[src/rtl/midi_burst_gen.sv]
// MIDI Note On/Off parser, voice table and rate-limited snapshot publisher.
// Optional VOICE_STEAL_EN: a full table replaces its oldest voice instead of dropping.
module midi_burst_gen #(
    parameter int NUM_VOICES     = 5,
    parameter int MIDI_CHANNEL   = 0,
    parameter int HOLDOFF_CYCLES = 64
) (
    input  logic                       clk_in,
    input  logic                       rst_n_in,
    input  logic [7:0]                 midi_byte_in,
    input  logic                       midi_byte_valid_in,
    output logic [16*NUM_VOICES-1:0]   midi_burst_data_out,
    output logic [NUM_VOICES-1:0]      on_array_out,
    output logic                       midi_burst_change_out,
    output logic                       voice_drop_out,
    output logic [1:0]                 parser_state_out
);

    localparam int AW = (NUM_VOICES > 1) ? $clog2(NUM_VOICES) : 1;
    localparam int HW = (HOLDOFF_CYCLES > 1) ? $clog2(HOLDOFF_CYCLES) : 1;
    localparam logic [3:0] CH = 4'(MIDI_CHANNEL);
    localparam logic [AW-1:0] AMAX = AW'(NUM_VOICES - 1);

    typedef enum logic [1:0] {
        WAIT_STATUS = 2'd0,
        WAIT_NOTE   = 2'd1,
        WAIT_VEL    = 2'd2,
        IGNORE      = 2'd3
    } pstate_t;

    pstate_t               state;
    logic                  note_on_q;
    logic [6:0]            note_q;
    logic [6:0]            tbl_note [NUM_VOICES];
    logic [6:0]            tbl_vel  [NUM_VOICES];
    logic [AW-1:0]         tbl_age  [NUM_VOICES];
    logic [NUM_VOICES-1:0] tbl_on;
    logic                  pending;
    logic [HW-1:0]         holdoff;

    logic [6:0]            nx_note [NUM_VOICES];
    logic [6:0]            nx_vel  [NUM_VOICES];
    logic [AW-1:0]         nx_age  [NUM_VOICES];
    logic [NUM_VOICES-1:0] nx_on;
    logic                  changed, drop;
    logic                  is_rt, is_note_status, exec, key_on;
    logic                  hit, free, alloc;
    logic [AW-1:0]         hit_idx, free_idx, tgt;
`ifdef VOICE_STEAL_EN
    logic [AW-1:0]         old_idx, old_age;
`endif

    assign parser_state_out = state;

    always_comb begin
        is_rt          = midi_byte_in >= 8'hF8;
        is_note_status = (midi_byte_in[7:5] == 3'b100) && (midi_byte_in[3:0] == CH);
        exec           = midi_byte_valid_in && !midi_byte_in[7] && (state == WAIT_VEL);
        key_on         = note_on_q && (midi_byte_in[6:0] != 7'd0);
        hit      = 1'b0;
        hit_idx  = '0;
        free     = 1'b0;
        free_idx = '0;
`ifdef VOICE_STEAL_EN
        old_idx  = '0;
        old_age  = '0;
`endif
        for (int i = 0; i < NUM_VOICES; i++) begin
            if (!hit && tbl_on[i] && tbl_note[i] == note_q) begin
                hit     = 1'b1;
                hit_idx = AW'(i);
            end
            if (!free && !tbl_on[i]) begin
                free     = 1'b1;
                free_idx = AW'(i);
            end
`ifdef VOICE_STEAL_EN
            // Strict compare keeps the lowest index on an age tie.
            if (tbl_age[i] > old_age) begin
                old_age = tbl_age[i];
                old_idx = AW'(i);
            end
`endif
        end

        nx_note = tbl_note;
        nx_vel  = tbl_vel;
        nx_age  = tbl_age;
        nx_on   = tbl_on;
        changed = 1'b0;
        drop    = 1'b0;
        alloc   = 1'b0;
        tgt     = '0;
        if (exec && key_on) begin
            if (hit) begin
                nx_vel[hit_idx] = midi_byte_in[6:0];
                changed         = 1'b1;
            end else if (free) begin
                alloc = 1'b1;
                tgt   = free_idx;
            end else begin
`ifdef VOICE_STEAL_EN
                alloc = 1'b1;
                tgt   = old_idx;
`else
                drop  = 1'b1;
`endif
            end
        end else if (exec && hit) begin
            nx_note[hit_idx] = '0;
            nx_vel[hit_idx]  = '0;
            nx_age[hit_idx]  = '0;
            nx_on[hit_idx]   = 1'b0;
            changed          = 1'b1;
        end
        if (alloc) begin
            for (int i = 0; i < NUM_VOICES; i++) begin
                if (nx_on[i] && AW'(i) != tgt && nx_age[i] != AMAX)
                    nx_age[i] = nx_age[i] + 1'b1;
            end
            nx_note[tgt] = note_q;
            nx_vel[tgt]  = midi_byte_in[6:0];
            nx_age[tgt]  = '0;
            nx_on[tgt]   = 1'b1;
            changed      = 1'b1;
        end
    end

    always_ff @(posedge clk_in or negedge rst_n_in) begin
        if (!rst_n_in) begin
            state                 <= WAIT_STATUS;
            note_on_q             <= 1'b0;
            note_q                <= '0;
            tbl_on                <= '0;
            pending               <= 1'b0;
            holdoff               <= '0;
            midi_burst_data_out   <= '0;
            on_array_out          <= '0;
            midi_burst_change_out <= 1'b0;
            voice_drop_out        <= 1'b0;
            for (int i = 0; i < NUM_VOICES; i++) begin
                tbl_note[i] <= '0;
                tbl_vel[i]  <= '0;
                tbl_age[i]  <= '0;
            end
        end else begin
            if (midi_byte_valid_in && !is_rt) begin
                if (midi_byte_in[7]) begin
                    if (is_note_status) begin
                        note_on_q <= midi_byte_in[4];
                        state     <= WAIT_NOTE;
                    end else begin
                        state <= IGNORE;
                    end
                end else begin
                    case (state)
                        WAIT_NOTE: begin
                            note_q <= midi_byte_in[6:0];
                            state  <= WAIT_VEL;
                        end
                        WAIT_VEL: state <= WAIT_NOTE;
                        default: ;
                    endcase
                end
            end
            tbl_note       <= nx_note;
            tbl_vel        <= nx_vel;
            tbl_age        <= nx_age;
            tbl_on         <= nx_on;
            voice_drop_out <= drop;
            midi_burst_change_out <= 1'b0;
            if (holdoff != '0)
                holdoff <= holdoff - 1'b1;
            // Publish the pre-update table; a same-cycle change re-arms pending.
            if (pending && holdoff == '0) begin
                for (int i = 0; i < NUM_VOICES; i++)
                    midi_burst_data_out[16*i +: 16] <= {1'b0, tbl_note[i], 1'b0, tbl_vel[i]};
                on_array_out          <= tbl_on;
                midi_burst_change_out <= 1'b1;
                holdoff               <= HW'(HOLDOFF_CYCLES - 1);
                pending               <= changed;
            end else if (changed) begin
                pending <= 1'b1;
            end
        end
    end

endmodule

[config.mk]
export PLATFORM = ihp-sg13g2
export DESIGN_NAME = midi_burst_gen
export DESIGN_NICKNAME = d
export VERILOG_FILES = /design/src/rtl/midi_burst_gen.sv
export SDC_FILE = /design/constraint.sdc
export NUM_CORES = 1
export LEC_CHECK = 0
export BUFFER_PORTS_ARGS = -buffer_cell sg13g2_buf_2
export CAP_MARGIN = 20
export CORE_MARGIN = 22
export CORE_UTILIZATION = 62
export DETAILED_ROUTE_END_ITERATION = 8
export GPL_TIMING_DRIVEN = 0
export PLACE_DENSITY = 0.86
export SETUP_SLACK_MARGIN = 0.3
export SLEW_MARGIN = 20
export SYNTH_ARGS = -nofsm -noshare
export SYNTH_HDL_FRONTEND = slang
export SYNTH_SLANG_ARGS = --single-unit
[constraint.sdc]
create_clock -name clk_in -period 3.4 [get_ports clk_in]
set_clock_uncertainty 0.05 [all_clocks]
set_input_delay 1.02 -clock clk_in [delete_from_list [all_inputs] [get_ports clk_in]]
set_output_delay 1.02 -clock clk_in [all_outputs]
set_load 0.01 [all_outputs]
-- After elaboration in Yosys (flattened, before gate mapping)
Index checks and enable logic that the tools add are counted.
- register bits after elaboration: 169
- bits in latches: 0
- RAM bits: 0
- memory bits (read-only): 0
- bits of input ports: 11
- output and inout port bits: 89
- logic and storage cells: 155
- memories kept: 0
- $add $sub $neg: 1
- multiply operators: 0
- div/mod/pow operators: 0
- magnitude comparators: 9
- equal/unequal tests: 8
- shifts and indexed selects: 0
- mux-type cells: 60
- bitwise operators: 9
- reduce and logical (&&, ||, !) cells: 48
- operators with widths (kind ; number):
    2-to-1 mux 35 bit ; 7
    bitwise mux 35 bit ; 3
    bitwise AND 35 bit ; 2
    demux 7 bit (select 3 bit) ; 2
    == test 7 bit ; 5
    NOT 35 bit ; 1
    2-to-1 mux 1 bit ; 27
    2-to-1 mux 3 bit ; 9
    logical AND 1 bit ; 25
    2-to-1 mux 5 bit ; 3
    2-to-1 mux 7 bit ; 2
    logical NOT 1 bit ; 13
    2-to-1 mux 6 bit ; 2
    >= comparator 4 bit, second input constant ; 2
    >= comparator 8 bit, second input constant ; 1
    < comparator 3 x 4 -> 1 bit, second input constant ; 2
    < comparator 4 x 1 -> 1 bit, second input constant ; 2
    NOT 3 -> 4 bit ; 2
    nonzero test 7 bit ; 1
    demux 1 bit (select 3 bit) ; 2
    >= comparator 3 x 1 -> 1 bit, second input constant ; 2
    logical NOT 6 bit ; 1
    AND reduction 3 bit ; 2
    nonzero test 6 bit ; 1
    14 further kinds ; 16

-- Depth between registers and ports, before layout
Gate-level depths: netlist (run 1).
- word-level depth: 30
- depth in mapped cells: 10
- gate-level depth less buffers: 6

-- Worst setup path before layout (run 1)
OpenSTA, ideal clock, no wires.
- path kind: input-to-reg
- start point: input port midi_byte_in[2]
- end point: register tbl_vel[28] in the netlist's numbering
- setup time: 0.119 ns
- arrival: 2.057 ns
- required time: 3.231 ns
- path slack: 1.174 ns
- cell stages on the path: 10
- buffers on the path: 4
- cells stage by stage: buf_2 or4_1 nor3_1 a221oi_1 buf_2 and4_1 buf_2 nand2b_1 buf_4 a21o_1
- RTL lines (element ; line ; source):
    start: declaration ; 10 ; input logic [7:0] midi_byte_in,
    end signal: assignment ; 167 ; tbl_vel <= nx_vel;
    end: declaration ; 35 ; logic [6:0] tbl_vel [NUM_VOICES];

==> results by group, run 1 <==
Critical path
  – CP required: 3590 ps
  – Reg2reg end: tbl_vel[21]
  – CP arrival: 2580 ps
  – Crit start category: input port
  – Worst Reg-to-Reg Cells: 13
  – CP Cell Sequence: buf_1, buf_1, nor3_1, a221oi_1, buf_2, and4_1, buf_2, buf_2, buf_1, nor2_1, a21o_1
  – Crit. End Element: flop
  – CP max stage delay: 220 ps
  – Buf+Inv Stages, Crit Path: 6
  – Worst r2r src: note_q[0]
  – Crit path max fanout: 8
  – Critical Path End: tbl_vel[29]
  – Reg2reg setup slack: 1050 ps
  – Worst path slowest cell: buf_1
  – Crit path depth: 11
  – CP startpoint: midi_byte_in[5]
  – Delay-heaviest family, CP: buffers and inverters
  – Crit path kind: in2reg

GRT
  – Gr usage total: 10.6%
  – First-pass GRT wire length: 44.4 mm
  – Total global routing overflow: 0
  – Largest net degree at the start of global routing: 17
  – Vias in the first global route: 6068
  – Initial antenna violation count: 0

Finish
  – Area Growth Syn to Fin: 19.8%
  – Fraction of layout cells with a size suffix above 1: 20.1%
  – Nets@finish: 895
  – Diodes inserted: 0
  – Final Util: 76.0%
  – Final instance area: 0.0168 mm²

Yosys
  – Sequential-to-total area share from yosys stat: 59.1%
  – XOR/XNOR Fraction of Synth Area: 3.94%
  – Synth top area cells: dfrbpq_1 59%, mux2_1 10%, o21ai_1 5.9%
  – Most frequent cell after synthesis: dfrbpq_1
  – Share of the synthesized area in the top cell type: 59.1%
  – Post-synthesis simple-gate area fraction: 11.6%
  – Commonest cells post-synth: 169 x dfrbpq_1, 91 x o21ai_1, 77 x mux2_1, 56 x nand2_1, 46 x inv_1
  – Synthesized area: 0.0140 mm²
  – Mux share of post-synthesis cell area: 9.97%
  – Synth unique cells: 31
  – #FFs+latches synth: 169
  – YS warnings: 1
  – Synthesized area per cell: 20.4 µm²
  – Compound-Gate Fraction of Synth Area: 7.64%
  – Largest family of logic cells by synthesized area: simple AND/OR/NAND/NOR gates
  – Top cell type by total area after synthesis: dfrbpq_1
  – Cell count after synthesis: 686
  – Main flop type after synthesis: dfrbpq_1

Clock network
  – Deepest clock path buffer count: 3
  – Inserted Clock Buffers: 49
  – Number of gates resized after CTS: 0
  – Cts hold-fix bufs: 0
  – CTS root buf: buf_8
  – CTS tree: done
  – Htree depth: 5
  – Clk slew on worst S/H paths: 30 ps
  – Post-CTS setup repair buffer count: 0
  – Clock Sinks: 169
  – Worst skew pair latency: 370 ps

Timing
  – Final setup fails: 0
  – Worst slew margin: 88.1%
  – Max Fclk: 418 MHz
  – Max-fanout violation count: 1
  – Worst Hold Slack: 238 ps
  – Tightest Pin Transition: 299 ps
  – Fin crit share: 70.3%
  – Sum Neg Setup Slack: 0 ps
  – Max Slew Vio Count: 0
  – Minimum clock period: 2390 ps
  – Final hold violations: 0
  – RSZ-0062 raised after global routing: false

Floorplanning
  – Rows: 39
  – Die height: 194 µm
  – Tap Count: 0
  – # IOs: 100
  – Area of the die: 0.0378 mm²
  – Initial Util: 63.4%
  – Die X: 194 µm
  – Core area: 0.0221 mm²

Pwr
  – Static Leak: 473 nW
  – Pwr Density: 307 mW/mm²
  – IR drop worst, VDD: 6.06 mV

Route
  – Via-to-Cell Ratio: 6.55
  – Drt wl/cell: 32.9 µm
  – Final ANT Viol Nets: 0
  – Drt drc: 0
  – Wirelength, routed: 29.3 mm
  – DR pass1 iterations: 5
  – DRT iter0 DRCs: 422
  – Via count: 5840

Placement
  – Area after DPL: 0.0152 mm²
  – HPWL Detailed: 21.3 mm
  – IO buf count: 82
  – Routability cong.: 0.529

Hold path
  – HP Class: reg2reg

Outcome
  – Violated checks: max-fanout violations
  – Status: complete, but fails checks

Flow run
  – Maxcap violations: 0
## final cells by class
| cell class | count | area (µm²) |
|---|---|---|
| Multi-Input combinational cell | 400 | 4640 |
| Fill cell | 861 | 5300 |
| Timing Repair Buffer | 138 | 1150 |
| Clock inverter | 9 | 49.0 |
| Buffer | 70 | 829 |
| Tie cell | 10 | 72.6 |
| Inverter | 46 | 250 |
| Sequential cell | 169 | 8280 |
| Clock buffer | 49 | 1500 |
## through the flow
stage	std cells	total power, mW	setup slack [ps]
6_report	891	5.16	1010
4_1_cts	891	5.16	1070
3_3_place_gp	777	3.07	182
5_1_grt	891	5.29	936
3_5_place_dp	833	3.11	725
2_1_floorplan	695	2.97	1170
## cells in the final DEF (no fill, tap or decap), types with 11 or more instances in the layout
master / synthesis / layout
mux2_1: 77 / 77
buf_1: 27 / 83
nand3_1: 27 / 27
xor2_1: 19 / 19
and4_1: 11 / 11
nand4_1: 12 / 12
nand2b_1: 16 / 16
nand2_1: 56 / 56
dfrbpq_1: 169 / 169
buf_4: 18 / 18
buf_8: 10 / 43
o21ai_1: 91 / 91
inv_1: 46 / 55
xnor2_1: 19 / 19
a21o_1: 13 / 13
buf_2: 15 / 97
buf_16: 0 / 16
nor2_1: 17 / 17
## worst register-to-register path, stage delays in order (launching register included)
cell and delay (ps):
dfrbpq_1 190, buf_8 80, buf_1 240, xor2_1 190
nor4_2 250, a22oi_1 180, buf_4 120, buf_1 140
nand4_1 70, buf_2 120, buf_4 120, buf_1 180
nand3_1 160, o21ai_1 90
## where the power goes
group	switching, mW	internal (mW)
sequential	0.0279	2.67
clock	0.653	1.40
combinational	0.244	0.158
total	0.925	4.23
## cell families after synthesis
| logic type | count (synthesis) |
|---|---|
| DFF | 169 |
| xor gates and xnor gates | 38 |
| and+or+nand+nor | 174 |
| other | 1 |
| muxes | 77 |
| AOI/OAI and AO/OA | 111 |
| buffers and inverters | 116 |
## sequential cells by signal, summed over array words and instances (netlist names), 2 cells and up
register and cells:
parser_state_out 2, tbl_vel 35, tbl_on 5, tbl_note 35, on_array_out 5, note_q 7, holdoff 6, midi_burst_data_out 70
## worst min path at each step
stage	from	end	slack, ps	depth (start not counted)
6_report	holdoff[2]	holdoff[2]	240	1
5_1_grt	holdoff[2]	holdoff[2]	250	1
4_1_cts	holdoff[2]	holdoff[2]	240	1
3_5_place_dp	holdoff[2]	holdoff[2]	230	1
3_3_place_gp	holdoff[2]	holdoff[2]	220	1
2_1_floorplan	holdoff[2]	holdoff[2]	210	1
## layer usage
layer   GRT usage, %  vias up  wire length (µm)
Metal4         0.748        4              1640
Metal2          26.9     2750             15100
Metal1             -     2838                 -
Metal3          16.0      248             12500
Metal5             0        -                13
Note: power is estimated with default switching activity, not from simulation.
==> run 2, diff against run 1 <==
Settings changed: CORE_UTILIZATION 62 to 58, PLACE_DENSITY 0.86 to 0.81.
Clock period 3.4 ns to 2.33 ns, I/O delays scaled along.
==> run 2 against run 1 <==
  * The run still ends with max-fanout violations unresolved
  * Hold slack better by 8.0 ps
  * Die area grew 5.3%
  * Flip-flop and latch count unchanged
  * Critical path type is now reg2reg
==> results by group, run 2 (same netlist as run 1, synthesis figures left out) <==
Outcome
  – Status: complete, but fails checks (unchanged)
  – Violated checks: max-fanout violations (unchanged)

Flow run
  – Maxcap violations: 0 (unchanged)

Timing
  – Setup ws final: 387 ps (was 1010 ps)
  – Fin crit share: 83.4%
  – Minimum clock period: 1940 ps
  – Tightest Pin Transition: 281 ps (was 299 ps)
  – Max-fanout violation count: 1 (unchanged)
  – Max Slew Vio Count: 0 (unchanged)
  – Max Fclk: 515 MHz
  – RSZ-0062 raised after global routing: true (was false)
  – Final hold violations: 0 (unchanged)
  – Final setup fails: 0 (unchanged)
  – Worst slew margin: 88.8% (was 88.1%)

Finish
  – Nets@finish: 902 (was 895)
  – Filler-free cell count of the finished design: 898 (was 891)
  – Leading cell type in the layout, fill and taps excluded: dfrbpq_1 (unchanged)
  – Commonest non-fill, non-tap cells in the layout: 169 x dfrbpq_1, 112 x buf_2, 91 x o21ai_1 (was 169 x dfrbpq_1, 97 x buf_2, 91 x o21ai_1)
  – Diodes inserted: 0 (unchanged)
  – Fraction of layout cells with a size suffix above 1: 22.2% (was 20.1%)
  – Final Util: 72.1% (was 76.0%)
  – Area Growth Syn to Fin: 20.6% (was 19.8%)
  – Biggest regs: midi_burst_data_out (70), tbl_note (35), tbl_vel (35) (unchanged)
  – Number of flip-flops in the largest register: 70 (unchanged)
  – Biggest register: midi_burst_data_out (unchanged)

Clock network
  – Clk slew on worst S/H paths: 30 ps (about the same)
  – Worst skew pair latency: 380 ps (was 370 ps)
  – Cts hold-fix bufs: 0 (unchanged)
  – Clock Sinks: 169 (unchanged)
  – CTS tree: done (unchanged)
  – Htree depth: 5 (unchanged)
  – CTS root buf: buf_8 (unchanged)
  – Inserted Clock Buffers: 49 (unchanged)
  – Deepest clock path buffer count: 3 (unchanged)

Floorplanning
  – # IOs: 100 (unchanged)
  – Die height: 199 µm (was 194 µm)
  – Rows: 40 (was 39)
  – Tap Count: 0 (unchanged)
  – Initial Util: 59.8% (was 63.4%)
  – Area of the die: 0.0398 mm² (was 0.0378 mm²)
  – Die X: 199 µm (was 194 µm)
  – Core area: 0.0234 mm² (was 0.0221 mm²)

Hold path
  – Hold path startpoint: holdoff[1] (was holdoff[2])
  – Worst hold path depth: 1 (unchanged)
  – HP Class: reg2reg (unchanged)
  – Hold EP: holdoff[1] (was holdoff[2])

GRT
  – Total global routing overflow: 0 (unchanged)
  – First-pass GRT wire length: 44.8 mm (was 44.4 mm)
  – Gr usage total: 10.0% (was 10.6%)
  – Largest net degree at the start of global routing: 17 (unchanged)
  – Initial antenna violation count: 0 (unchanged)
  – Vias in the first global route: 6044 (was 6068)

Route
  – Drt wl/cell: 33.0 µm (was 32.9 µm)
  – Via count: 5930 (was 5840)
  – Final ANT Viol Nets: 0 (unchanged)
  – Drt drc: 0 (unchanged)
  – Wirelength, routed: 29.6 mm (was 29.3 mm)
  – DRT iter0 DRCs: 425 (was 422)
  – Via-to-Cell Ratio: 6.60 (was 6.55)
  – DR pass1 iterations: 4 (was 5)

Critical path
  – Worst path slowest cell: nor4_2 (was buf_1)
  – Reg2reg setup slack: 390 ps (was 1050 ps)
  – Crit start category: flop (was input port)
  – Crit path max fanout: 8 (unchanged)
  – Worst r2r src: note_q[1] (was note_q[0])
  – Reg2reg end: tbl_vel[31] (was tbl_vel[21])
  – Delay-heaviest family, CP: buffers and inverters (unchanged)
  – Crit path kind: reg2reg (was in2reg)
  – Worst Reg-to-Reg Cells: 12 (was 13)
  – CP arrival: 2140 ps (was 2580 ps)
  – Buf+Inv Stages, Crit Path: 6 (unchanged)
  – CP most frequent cell: buf_2
  – CP startpoint: note_q[1] (was midi_byte_in[5])
  – CP required: 2530 ps (was 3590 ps)
  – CP Cell Sequence: buf_4, buf_2, xor2_1, nor4_2, a22oi_1, buf_2, and4_1, buf_2, buf_2, buf_2, nor2_1, a21o_1 (was buf_1, buf_1, nor3_1, a221oi_1, buf_2, and4_1, buf_2, buf_2, buf_1, nor2_1, a21o_1)
  – Crit. End Element: flop (unchanged)
  – CP max stage delay: 250 ps (was 220 ps)

Placement
  – HPWL Detailed: 21.8 mm (was 21.3 mm)
  – IO buf count: 82 (unchanged)
  – Routability cong.: 0.528 (was 0.529)
  – DP Cell Count: 832 (was 833)
  – Setup WS pre-CTS: -82.2 ps (was 725 ps)

Pwr
  – Pwr Density: 447 mW/mm² (was 307 mW/mm²)
  – Total Power: 7.55 mW (was 5.16 mW)
  – IR drop worst, VDD: 5.33 mV (was 6.06 mV)
  – Static Leak: 549 nW (was 473 nW)
[run 2: cell type report]
cell class | instances | area (µm²)
Buffer | 70 | 829
Clock buffer | 49 | 1500
Clock inverter | 9 | 49.0
Fill cell | 965 | 6550
Inverter | 46 | 250
Multi-Input combinational cell | 400 | 4640
Sequential cell | 169 | 8280
Tie cell | 10 | 72.6
Timing Repair Buffer | 145 | 1260
[run 2: power by group]
| group | total (mW) | internal, mW | switching [mW] |
|---|---|---|---|
| registers | 3.94 | 3.90 | 0.0401 |
| logic | 0.616 | 0.248 | 0.368 |
| clock network | 3.00 | 2.05 | 0.949 |
| total | 7.55 | 6.19 | 1.36 |
[run 2: worst max-delay path by stage]
| stage | cells past startpoint | end | slack, ps |
|---|---|---|---|
| after global routing | 13 | tbl_note[23] | 280 |
| final | 12 | tbl_vel[31] | 390 |
| after global placement | 1 | on_array_out[1] | -580 |
| after detailed placement | 11 | tbl_vel[32] | -80 |
| after CTS | 13 | tbl_vel[21] | 290 |
| after floorplan | 10 | tbl_vel[28] | 430 |
[run 2: metal layers]
layer / wire [µm] / part of all wire, % / track usage [%]
Metal5: 21 / 0.071 / 0
Metal3: 12600 / 43 / 15.3
Metal4: 1370 / 4.6 / 0.755
Metal2: 15600 / 53 / 25.2
[run 2: worst reg2reg max path: stages, from the launching register on]
cell and delay [ps]:
dfrbpq_1 170, buf_4 100, buf_2 180, xor2_1 150
nor4_2 250, a22oi_1 130, buf_2 130, and4_1 110
buf_2 100, buf_2 110, buf_2 150, nor2_1 100
a21o_1 100
[run 2: repair_timing]
| action | 4_1_cts | 5_1_grt |
|---|---|---|
| setup buffers | 2 | 6 |
| resized for setup | 12 | 13 |
| pin swaps | 3 | 5 |
| endpoints found under the setup margin | 66 | 49 |
[run 2: through the flow]
step / area [µm²] / hold slack, ps / TNS [ps]
after global routing: 16900 / 258 / 0
after detailed placement: 15200 / 236 / -702
after CTS: 16800 / 243 / 0
after floorplan: 14100 / 206 / 0
final: 16900 / 246 / 0
after global placement: 14800 / 216 / -92450
==> run 3, diff against run 2 <==
Clock period 2.33 ns to 2 ns, I/O delays scaled along.
==> run 3 against run 2 <==
  * The run still ends with max-fanout violations unresolved
  * Via count increased by 0.99%
  * Combinational power rose by 38%
  * Die area unchanged
  * Clock-buffer cell count unchanged
  * Sequential share of layout area shrank 1.6 points
  * Hold slack lost 9.1 ps
  * Power grew 18%
  * First-iteration DRC count decreased by 16%
  * Worst setup slack worse by 99 ps
  * Critical path depth did not move
  * Cell count up 1.7%
  * Design area increased by 3.4%
  * Largest cell class unchanged
  * Largest power group unchanged
  * Highest routed layer unchanged
==> results by group, run 3 (same netlist as run 1, synthesis figures left out) <==
Placement
  – HPWL Detailed: 21.5 mm (was 21.8 mm)
  – Routability cong.: 0.528 (about the same)
  – DP Cell Count: 833 (was 832)
  – Setup WS pre-CTS: -211 ps (was -82.2 ps)
  – IO buf count: 82 (unchanged)

Route
  – Metal4 wire len: 1.86 mm (was 1.37 mm)
  – Via count: 5989 (was 5930)
  – Wirelength, routed: 29.6 mm (about the same)
  – Via-to-Cell Ratio: 6.56 (was 6.60)
  – Drt wl/cell: 32.4 µm (was 33.0 µm)
  – DR pass1 iterations: 5 (was 4)
  – Drt drc: 0 (unchanged)
  – DR WL Metal3: 12.7 mm (was 12.6 mm)
  – Final ANT Viol Nets: 0 (unchanged)
  – Top Layer Used: Metal5 (unchanged)
  – Metal2 wire length: 15.1 mm (was 15.6 mm)
  – DRT iter0 DRCs: 355 (was 425)

Pwr
  – Pwr Density: 511 mW/mm² (was 447 mW/mm²)
  – IR drop worst, VDD: 6.67 mV (was 5.33 mV)
  – Static Leak: 539 nW (was 549 nW)

Floorplanning
  – Area of the die: 0.0398 mm² (unchanged)
  – Tap Count: 0 (unchanged)
  – Initial Util: 59.8% (unchanged)
  – Rows: 40 (unchanged)
  – Die X: 199 µm (unchanged)
  – # IOs: 100 (unchanged)
  – Die height: 199 µm (unchanged)
  – Core area: 0.0234 mm² (unchanged)

Clock network
  – Htree depth: 5 (unchanged)
  – Clock Sinks: 169 (unchanged)
  – Clk slew on worst S/H paths: 30 ps (about the same)
  – Inserted Clock Buffers: 49 (unchanged)
  – Worst skew pair latency: 380 ps (about the same)
  – CTS root buf: buf_8 (unchanged)
  – CTS tree: done (unchanged)
  – Deepest clock path buffer count: 3 (unchanged)

Timing
  – Worst Hold Slack: 237 ps (was 246 ps)
  – Final hold violations: 0 (unchanged)
  – Final setup fails: 0 (unchanged)
  – Setup ws final: 289 ps (was 387 ps)
  – Max Slew Vio Count: 0 (unchanged)
  – Max-fanout violation count: 1 (unchanged)
  – RSZ-0062 raised after global routing: true (unchanged)
  – Minimum clock period: 1710 ps (was 1940 ps)
  – Sum Neg Setup Slack: 0 ps (unchanged)
  – Tightest Pin Transition: 307 ps (was 281 ps)
  – Fin crit share: 85.6% (was 83.4%)
  – Worst slew margin: 87.8% (was 88.8%)
  – Max Fclk: 584 MHz (was 515 MHz)

GRT
  – Initial antenna violation count: 0 (unchanged)
  – First-pass GRT wire length: 43.6 mm (was 44.8 mm)
  – Largest net degree at the start of global routing: 17 (unchanged)
  – Gr usage total: 9.75% (was 10.0%)
  – Vias in the first global route: 5969 (was 6044)
  – Total global routing overflow: 0 (unchanged)

Hold path
  – HP Class: reg2reg (unchanged)

Finish
  – Fraction of layout cells with a size suffix above 1: 24.0% (was 22.2%)
  – Filler-free cell count of the finished design: 913 (was 898)
  – Number of flip-flops in the largest register: 70 (unchanged)
  – Area occupied by multi-input gates: 0.00468 mm² (was 0.00464 mm²)
  – Sequential Area: 0.00828 mm² (about the same)
  – Leading cell type in the layout, fill and taps excluded: dfrbpq_1 (unchanged)
  – Final Util: 74.5% (was 72.1%)
  – Biggest register: midi_burst_data_out (unchanged)
  – Area Growth Syn to Fin: 24.6% (was 20.6%)
  – Fillcell total: 892 (was 965)
  – Commonest non-fill, non-tap cells in the layout: 167 x dfrbpq_1, 105 x buf_2, 91 x o21ai_1 (was 169 x dfrbpq_1, 112 x buf_2, 91 x o21ai_1)
  – Diodes inserted: 0 (unchanged)
  – Nets@finish: 917 (was 902)
  – Biggest regs: midi_burst_data_out (70), tbl_note (35), tbl_vel (35) (unchanged)

Critical path
  – CP required: 2200 ps (was 2530 ps)
  – Critical Path End: tbl_note[19] (was tbl_vel[31])
  – Reg2reg setup slack: 290 ps (was 390 ps)
  – Worst r2r src: note_q[2] (was note_q[1])
  – CP startpoint: note_q[2] (was note_q[1])
  – Crit path kind: reg2reg (unchanged)
  – Crit path max fanout: 8 (unchanged)
  – Crit. End Element: flop (unchanged)
  – Worst Reg-to-Reg Cells: 12 (unchanged)
  – Crit start category: flop (unchanged)
  – Reg2reg end: tbl_note[19] (was tbl_vel[31])
  – CP arrival: 1910 ps (was 2140 ps)

Outcome
  – Status: complete, but fails checks (unchanged)
  – Violated checks: max-fanout violations (unchanged)

Flow run
  – Maxcap violations: 0 (unchanged)
## run 3: repair_timing
item | in CTS | in global routing
setup endpoints to repair | 95 | 96
pin swaps | 11 | 17
setup buffers | 11 | 11
hold buffers | 0 | 0
gates resized for setup | 37 | 40
## run 3: metal layers
metal   GRT usage (%)  vias up
Metal3           15.5      253
Metal2           23.7     2840
Metal4          0.733        6
Metal5              0        -
Metal1              -     2890
## run 3: worst min path at each step
stage / from / end / slack [ps] / cells after the start
6_report: holdoff[2] / holdoff[2] / 240 / 1
5_1_grt: tbl_vel[22] / tbl_vel[22] / 250 / 2
4_1_cts: holdoff[2] / holdoff[2] / 240 / 1
3_5_place_dp: holdoff[2] / holdoff[2] / 230 / 1
3_3_place_gp: holdoff[2] / holdoff[2] / 220 / 1
2_1_floorplan: holdoff[2] / holdoff[2] / 210 / 1
## run 3: cell type report
type	instances	share of cell area, %
Sequential cell	169	47.4
Multi-Input combinational cell	400	26.8
Timing Repair Buffer	160	9.31
Clock buffer	49	8.62
Buffer	70	5.66
Inverter	46	1.43
Tie cell	10	0.416
Clock inverter	9	0.281
## run 3: through the flow
step | instance area [µm²] | power [mW]
2_1_floorplan | 14200 | 5.06
3_3_place_gp | 14900 | 5.23
3_5_place_dp | 15300 | 5.29
4_1_cts | 17100 | 8.80
5_1_grt | 17500 | 9.14
6_report | 17500 | 8.92
## run 3: critical path, stage by stage (launching register included)
cell and delay (ps):
dfrbpq_1 190, buf_8 90, buf_8 90, xor2_1 170, nor4_2 100, a22oi_1 160
buf_4 150, and3_1 110, buf_4 110, buf_4 100, buf_2 130, nand2_1 90
o21ai_1 50
## run 3: power by group
part	internal [mW]	switching, mW
clock	2.38	1.09
sequential	4.54	0.0501
combinational	0.399	0.451
total	7.33	1.59
